`config.mk`:
```
export PLATFORM = asap7
export DESIGN_NAME = mem_wb_stage
export DESIGN_NICKNAME = d
export VERILOG_FILES = /design/src/rtl/mem_wb_stage.sv
export SDC_FILE = /design/constraint.sdc
export NUM_CORES = 1
export LEC_CHECK = 0
export ABC_AREA = 1
export CAP_MARGIN = 5
export CORE_MARGIN = 1
export CORE_UTILIZATION = 25
export CORNER = BC
export CTS_BUF_LIST = BUFx8_ASAP7_75t_R
export DETAILED_ROUTE_END_ITERATION = 8
export DONT_BUFFER_PORTS = 1
export GPL_ROUTABILITY_DRIVEN = 0
export RECOVER_POWER = 100
export SLEW_MARGIN = 20
export SYNTH_ARGS = -nofsm -noshare
export SYNTH_HDL_FRONTEND = slang
export SYNTH_SLANG_ARGS = --single-unit
export TNS_END_PERCENT = 5
```
`constraint.sdc`:
```
# times in ps, capacitances in fF
create_clock -name i_clk -period 419 [get_ports i_clk]
set_input_delay 41.9 -clock i_clk [delete_from_list [all_inputs] [get_ports i_clk]]
set_output_delay 41.9 -clock i_clk [all_outputs]
set_load 1 [all_outputs]
```
`src/rtl/mem_wb_stage.sv`:
```
// MEM/WB pipeline register with load extraction, write-back select,
// qualified register-file write enable and a retired-instruction counter.
module mem_wb_stage #(
    parameter int unsigned XLEN  = 32,
    parameter int unsigned CNT_W = 64
) (
    input  logic             i_clk,
    input  logic             i_reset,
    input  logic             i_valid,
    input  logic             i_stall,
    input  logic             i_flush,
    input  logic [XLEN-1:0]  i_ReadData,
    input  logic [XLEN-1:0]  i_Mux,
    input  logic [XLEN-1:0]  i_PCplus4,
    input  logic [4:0]       i_rd,
    input  logic             i_RegWrite,
    input  logic [1:0]       i_MemToReg,
    input  logic [2:0]       i_LoadType,
    input  logic [1:0]       i_ByteOffset,
    output logic [XLEN-1:0]  o_WriteData,
    output logic [4:0]       o_rd,
    output logic             o_RegWrite,
    output logic             o_valid,
    output logic [CNT_W-1:0] o_retired
);

    typedef enum logic [1:0] {
        WB_ALU  = 2'b00,
        WB_LOAD = 2'b01,
        WB_PC   = 2'b10,
        WB_ALT  = 2'b11
    } wb_sel_e;

    typedef enum logic [2:0] {
        LD_B   = 3'b000,
        LD_H   = 3'b001,
        LD_W   = 3'b010,
        LD_R3  = 3'b011,
        LD_BU  = 3'b100,
        LD_HU  = 3'b101,
        LD_R6  = 3'b110,
        LD_R7  = 3'b111
    } load_e;

    logic             valid_q;
    logic             regwrite_q;
    logic [4:0]       rd_q;
    wb_sel_e          memtoreg_q;
    load_e            loadtype_q;
    logic [1:0]       byteoff_q;
    logic [XLEN-1:0]  readdata_q;
    logic [XLEN-1:0]  mux_q;
    logic [XLEN-1:0]  pcplus4_q;
    logic [CNT_W-1:0] retired_q;

    logic             capture;
    logic [7:0]       load_byte;
    logic [15:0]      load_half;
    logic [XLEN-1:0]  load_value;

    assign capture = !i_flush && !i_stall;

    // Flush takes priority over stall: control is cleared, payload still loads.
    always_ff @(posedge i_clk or posedge i_reset) begin
        if (i_reset) begin
            valid_q    <= 1'b0;
            regwrite_q <= 1'b0;
            rd_q       <= '0;
            memtoreg_q <= WB_ALU;
            loadtype_q <= LD_B;
            byteoff_q  <= '0;
            readdata_q <= '0;
            mux_q      <= '0;
            pcplus4_q  <= '0;
            retired_q  <= '0;
        end else if (i_flush || !i_stall) begin
            valid_q    <= i_flush ? 1'b0 : i_valid;
            regwrite_q <= i_flush ? 1'b0 : i_RegWrite;
            rd_q       <= i_rd;
            memtoreg_q <= wb_sel_e'(i_MemToReg);
            loadtype_q <= load_e'(i_LoadType);
            byteoff_q  <= i_ByteOffset;
            readdata_q <= i_ReadData;
            mux_q      <= i_Mux;
            pcplus4_q  <= i_PCplus4;
            if (capture && i_valid) begin
                retired_q <= retired_q + CNT_W'(1);
            end
        end
    end

    assign load_byte = readdata_q[{byteoff_q, 3'b000} +: 8];
    assign load_half = readdata_q[{byteoff_q[1], 4'b0000} +: 16];

    always_comb begin
        load_value = readdata_q;
        case (loadtype_q)
            LD_B:    load_value = {{(XLEN-8){load_byte[7]}}, load_byte};
            LD_BU:   load_value = {{(XLEN-8){1'b0}}, load_byte};
            LD_H:    load_value = {{(XLEN-16){load_half[15]}}, load_half};
            LD_HU:   load_value = {{(XLEN-16){1'b0}}, load_half};
            default: load_value = readdata_q;
        endcase
    end

    always_comb begin
        o_WriteData = mux_q;
        case (memtoreg_q)
            WB_LOAD: o_WriteData = load_value;
            WB_PC:   o_WriteData = pcplus4_q;
            default: o_WriteData = mux_q;
        endcase
    end

    assign o_rd       = rd_q;
    assign o_valid    = valid_q;
    assign o_RegWrite = valid_q && regwrite_q && (rd_q != 5'd0);
    assign o_retired  = retired_q;

endmodule

```
==> results of run 1 <==
-- layout make-up --
class	count	area [µm²]	area share
tie cells	174	7.61	0.0414
clock inverters	15	3.76	0.0204
repair buffers	224	16.9	0.0916
well taps	182	5.31	0.0288
inverters	187	8.21	0.0446
clock buffers	17	2.97	0.0162
multi-input cells	715	73.4	0.399
flip-flops and latches	174	66.0	0.358
-- synth_stat cells, types with 4 or more instances --
cell type,count
NOR2x2,9
INVx2,4
OA21x2,18
AOI22x1,18
OAI22x1,14
AO21x1,137
AND2x2,21
INVx1,182
AOI211x1,17
AO22x1,15
NOR2x1,127
BUFx2,48
AND4x1,6
OAI21x1,20
DFFASRHQNx1,174
OR2x2,9
XOR2x2,58
NAND3x1,9
NAND2x1,97
AND3x1,119
NAND2x2,8
-- worst max-delay path, delay by kind of cell (launching register included) --
| kind | cells | cell delay [ps] |
|---|---|---|
| flip-flops | 1 | 39 |
| AO/OA/AOI/OAI | 5 | 103 |
| buffers and inverters | 3 | 115 |
-- registers in the layout, indices dropped and copies added (netlist names) --
register / count
o_retired: 64
memtoreg_q: 2
pcplus4_q: 32
loadtype_q: 3
byteoff_q: 2
o_valid: 1
o_rd: 5
mux_q: 32
regwrite_q: 1
readdata_q: 32
-- how the worst max path moves through the flow --
stage                            to  slack (ps)
floorplan              byteoff_q[0]          49
global placement    o_WriteData[14]         106
detailed placement  o_WriteData[24]         133
CTS                 o_WriteData[24]          70
global route        o_WriteData[25]          42
finish              o_WriteData[24]          57
-- metal layers --
layer / wire length [µm] / global-route usage
M7: 0 / 0
M6: 0 / 0
M3: 2060 / 0.144
M4: 630 / 0.0364
M5: 148 / 0.0236
M2: 1580 / 0.167
-- cell families (layout without fill, tap and decap cells) --
kind of cell	count (synthesis)	count (layout)	share of synthesized area
simple gates	414	414	0.253
compound gates	243	243	0.172
buf+inv	240	443	0.0810
flops	174	174	0.432
xor+xnor	58	58	0.0610
other cells	1	174	0.000287
-- power by group through the flow --
| stage | Combinational [mW] | Clock [mW] | Sequential [mW] |
|---|---|---|---|
| 6_report | 0.368 | 0.507 | 0.573 |
| 3_5_place_dp | 0.313 | 0 | 0.586 |
| 5_1_grt | 0.387 | 0.540 | 0.575 |
| 3_3_place_gp | 0.310 | 0 | 0.586 |
| 2_1_floorplan | 0.281 | 0 | 0.587 |
| 4_1_cts | 0.370 | 0.519 | 0.574 |
-- timing repair --
| action | in CTS | in global routing |
|---|---|---|
| hold buffers | 205 | 7 |
| hold endpoints to repair | 109 | 7 |
| setup endpoints to repair | 0 | 0 |
==> qor.txt, run 1 <==
Result of the run -> complete, but fails checks
Violations in the final reports -> max-capacitance violations, max-slew violations
Setup TNS after final layout -> 0 ps
Worst slew margin -> -0.435
Largest area contributor in the synthesized netlist -> DFFASRHQNx1
Top-level I/O count -> 217
Critical path launch point type -> flip-flop
Max FO, Critical Path -> 25
Buffer depth of the longest clock path -> 2
Hold path startpoint -> i_Mux[0]
DRC marker count from the first detailed-route iteration -> 319
Final-layout fill cell count -> 2,717
Vias after detailed routing -> 11,500
Critical path required time -> 377 ps
Final worst path period share -> 0.863
Starting density of the core -> 0.252
Post-CTS Repair Setup Buffers -> 0
Synth top area share -> 0.432
Pre-CTS setup slack -> 133 ps
Post-synthesis to final-layout area growth -> 20.6%
Portion of the post-synthesis area used by sequential elements -> 0.432
Drt wl/cell -> 2.62 µm
Share of power burned in combinational logic -> 0.254
Net count reported at finish -> 1,607
Max Clock Freq -> 2770 MHz
Post-synthesis register bit count -> 174
Later-pin clock latency in the skew report -> 55 ps
Total design power -> 1.45 mW
Standard cell with the maximum stage delay on the critical path -> INVx1
Critical-path cell list -> BUFx2 -> INVx1 -> AO21x1 -> AO21x1 -> AOI21x1 -> BUFx12 -> AOI211x1 -> OAI21x1
Post-route non-filler standard cell count -> 1,688
Highest-count cells in the layout ignoring fill and taps -> BUFx2, INVx1, DFFASRHQNx1, TIEHIx1, AO21x1
Measured slew at the worst slew-check pin -> 459 ps
Worst Setup SP -> byteoff_q[1]
Worst Reg2Reg Path Length in Cells -> 7
Setup repair after global routing missed its margin -> false
Maximum capacitance violations -> 1
Area of placed instances -> 163 µm²
Endpoint of the most critical register-to-register path -> o_retired[63]
Worst voltage drop across the vdd grid -> 2.22 mV
Clock transition at the registers of the reported paths -> 16 ps
Total grt overflow -> 0
Total number of yosys warnings -> 1
Total routing resource utilization after global routing -> 0.0755
Dpl hpwl -> 3.27 mm
Max H-tree Level -> 4
Most frequent standard cell in the layout excluding fill and tap cells -> BUFx2
Fraction of layout cells with a size suffix above 1 -> 0.246
Most common cell type on the critical path -> AO21x1
Maximum clock skew at final layout -> 5.99 ps
Clock tree from TritonCTS -> built
Total Routed Length -> 4.42 mm
Path type of the worst min-delay path -> input port to flip-flop
Worst Hold Path EP -> mux_q[0]
Maximum number of pins on one net before global-route repair -> 104
Switching part of the total power -> 0.368
Global-route wire length before repair -> 6.44 mm
Detailed Routing Iterations Pass 1 -> 4
Critical path type -> flip-flop to output port
Number of cells upsized or downsized after cts -> 0
Die width -> 26.7 µm
TritonCTS Sinks -> 174
Row count -> 91
Avg Synthesized Cell Area -> 0.135 µm²
Count of buffers from port buffering -> 0
Gate count after technology mapping -> 1,130
Fin worst setup slack -> 57.5 ps
Final antenna-violating net count -> 0
Ant. Diodes -> 0
Mapped Area -> 153 µm²
Internal power -> 0.915 mW
Worst Path Arrival -> 320 ps
Die Footprint -> 713 µm²
Async SR Flop Fraction -> 1.00
Dominant cells by area after synthesis -> DFFASRHQNx1, AO21x1, NOR2x1
Worst setup EP type -> output port
Count of distinct cell types in the synthesized netlist -> 33
Number of cells traversed by the worst hold path -> 2
Power dissipated by switching net loads -> 0.532 mW
Final Hold Violating Endpoints -> 0
Delay contributed by the slowest stage of the critical path -> 42 ps
Final Util -> 0.304
Final number of max-transition violations -> 68
Total non-filler cell area in the finished layout -> 184 µm²
Sequential fraction of design power -> 0.396
Part of the total power dissipated in the clock network -> 0.350
DR DRC count -> 0
Placeable core region -> 605 µm²
Height of the die -> 26.7 µm
Root Buffer Master -> BUFx8
Placed Cells -> 1,443
FF-to-FF Start -> o_retired[0]
Via count of the first global-routing pass -> 10,600
Post-DR vias/cell -> 6.80
Power density normalized to cell area -> 7860 nW/µm²
Primary FF master, synth -> DFFASRHQNx1
R2r setup slk -> 154 ps
TritonCTS buffer count -> 17
Final setup violation count -> 0
Clock period minus final worst setup slack -> 362 ps
Leakage power -> 85.5 nW
Hold WS -> 4.54 ps
(Power assumes the default switching activity.)
==> run 2: changes to the inputs <==
Settings changed: ABC_AREA 1 to not set.
==> run 2 against run 1 <==
- the flow still finishes with violations (max-capacitance violations, max-slew violations)
- cell area decreased by 8.1%
- combinational power shrank 5%
- clock skew decreased by 0.95 ps
- non-clock buffer count down 1
==> qor.txt, run 2 <==
Avg Synthesized Cell Area -> 0.140 µm²
Clock period minus final worst setup slack -> 337 ps
Net count reported at finish -> 1,466
Count of distinct cell types in the synthesized netlist -> 29
Row count -> 87
FF-to-FF Start -> o_retired[0]
Critical path required time -> 377 ps
Die Footprint -> 660 µm²
Final number of max-transition violations -> 50
Post-DR vias/cell -> 7.13
Leakage power -> 79.6 nW
Root Buffer Master -> BUFx8
Max Clock Freq -> 2960 MHz
Worst setup EP type -> output port
Path type of the worst min-delay path -> input port to flip-flop
Vias after detailed routing -> 11,000
Highest-count cells in the layout ignoring fill and taps -> BUFx2, DFFASRHQNx1, TIEHIx1
Number of cells upsized or downsized after cts -> 0
M2 track demand over resource -> 0.153
Result of the run -> complete, but fails checks
Async SR Flop Fraction -> 1.00
Area of placed instances -> 149 µm²
TritonCTS Sinks -> 174
Via count of the first global-routing pass -> 9,767
Final worst path period share -> 0.805
Clock tree from TritonCTS -> built
Violations in the final reports -> max-capacitance violations, max-slew violations
Total non-filler cell area in the finished layout -> 169 µm²
Worst Setup SP -> loadtype_q[1]
Placeable core region -> 556 µm²
Busiest grt layer -> M2
Top-level I/O count -> 217
Gate count after technology mapping -> 999
Most frequent standard cell in the layout excluding fill and tap cells -> BUFx2
Final-layout fill cell count -> 2,595
DR DRC count -> 0
Total grt overflow -> 0
Die width -> 25.7 µm
Ant. Diodes -> 0
Worst slew margin -> -0.110
Later-pin clock latency in the skew report -> 53 ps
Maximum number of pins on one net before global-route repair -> 86
Hold path startpoint -> i_ByteOffset[1]
Dpl hpwl -> 3.04 mm
Drt wl/cell -> 2.65 µm
Synth top area share -> 0.470
Fraction of layout cells with a size suffix above 1 -> 0.297
Height of the die -> 25.7 µm
Total Routed Length -> 4.09 mm
Cell types with the highest counts after synthesis -> DFFASRHQNx1, INVx1, AO21x1
Total routing resource utilization after global routing -> 0.0743
Setup repair after global routing missed its margin -> false
Critical path launch point type -> flip-flop
Maximum clock skew at final layout -> 5.04 ps
Final antenna-violating net count -> 0
M3 track demand over resource in global routing -> 0.143
Flip-flop count of the largest register after layout -> 64
Detailed Routing Iterations Pass 1 -> 6
Setup TNS after final layout -> 0 ps
Final setup violation count -> 0
Clock transition at the registers of the reported paths -> 15 ps
Mapped Area -> 140 µm²
Portion of the post-synthesis area used by sequential elements -> 0.470
Max FO, Critical Path -> 16
Worst voltage drop across the vdd grid -> 2.11 mV
Maximum capacitance violations -> 1
Post-synthesis to final-layout area growth -> 20.6%
Primary FF master, synth -> DFFASRHQNx1
Global-route wire length before repair -> 5.97 mm
Worst Path Arrival -> 295 ps
Max H-tree Level -> 4
Buffer depth of the longest clock path -> 2
Dominant cells by area after synthesis -> DFFASRHQNx1, AO21x1, XNOR2x2
Global routing usage on M4 -> 0.0402
Count of buffers from port buffering -> 0
Total number of yosys warnings -> 1
Final Hold Violating Endpoints -> 0
Power density normalized to cell area -> 8360 nW/µm²
Library cell with the highest instance count after synthesis -> DFFASRHQNx1
Post-synthesis register bit count -> 174
Measured slew at the worst slew-check pin -> 355 ps
Total design power -> 1.41 mW
TritonCTS buffer count -> 17
Starting density of the core -> 0.253
Critical path type -> flip-flop to output port
Largest area contributor in the synthesized netlist -> DFFASRHQNx1
DRC marker count from the first detailed-route iteration -> 325
[run 2: path summary, 6_finish.rpt]
| path | endpoint | slack [ps] | cells past startpoint |
|---|---|---|---|
| setup reg to reg | o_retired[40] | 131 | 5 |
| setup / recovery | o_WriteData[31] | 82 | 4 |
| hold reg to reg | o_valid | 44 | 1 |
| max in group asynchronous | mux_q[29] | 171 | 4 |
| min in group asynchronous | mux_q[11] | 70 | 3 |
| hold / removal | byteoff_q[1] | 4 | 2 |
[run 2: area by class of cell]
| class | instances | area (µm²) | area share |
|---|---|---|---|
| multi-input combinational | 636 | 64.2 | 0.379 |
| tie | 174 | 7.61 | 0.0450 |
| clock buffer | 17 | 2.97 | 0.0176 |
| inverter | 126 | 5.51 | 0.0326 |
| clock inverter | 15 | 1.57 | 0.00931 |
| tap | 174 | 5.07 | 0.0300 |
| timing repair buffer | 223 | 16.3 | 0.0963 |
| sequential | 174 | 66.0 | 0.390 |
[run 2: critical path, stage by stage (launching register included)]
cell	delay, ps
DFFASRHQNx1	79
BUFx2	49
OA211x2	59
OA21x2	23
AO221x1	25
[run 2: cells by family (layout without fill, tap and decap cells)]
logic type / count (synthesis) / in the layout / share of synthesized area
and+or+nand+nor: 363 / 363 / 0.236
xor gates and xnor gates: 60 / 60 / 0.0692
DFF: 174 / 174 / 0.470
other: 1 / 174 / 0.000312
buffers and inverters: 188 / 381 / 0.0722
AOI/OAI and AO/OA: 213 / 213 / 0.152
[run 2: timing repair]
action	in CTS	in global routing
setup buffers	0	0
hold endpoints to repair	125	31
hold buffers	184	29
[run 2: power by group]
group | switching, mW | total (mW) | internal (mW) | leakage, nW
Combinational | 0.178 | 0.350 | 0.172 | 56.0
Sequential | 0.0562 | 0.597 | 0.540 | 20.0
Clock | 0.261 | 0.468 | 0.207 | 3.63
Total | 0.495 | 1.41 | 0.919 | 79.6
[run 2: metal layers]
layer,routed length (µm),up-vias
M7,0,-
M6,4,0
M5,177,2
M4,563,146
M3,1940,845
M2,1400,6071
M1,-,3904
[run 2: metrics by stage]
step | hold slack, ps | instances | worst slack [ps] | utilization
floorplan | 39.2 | 1172 | 49.5 | -
global placement | 41.7 | 1294 | 153 | 0.269
detailed placement | 43.5 | 1294 | 152 | 0.269
CTS | 0.175 | 1510 | 93.9 | 0.301
global route | 0.712 | 1539 | 67.1 | 0.304
finish | 4.45 | 1539 | 81.7 | 0.304
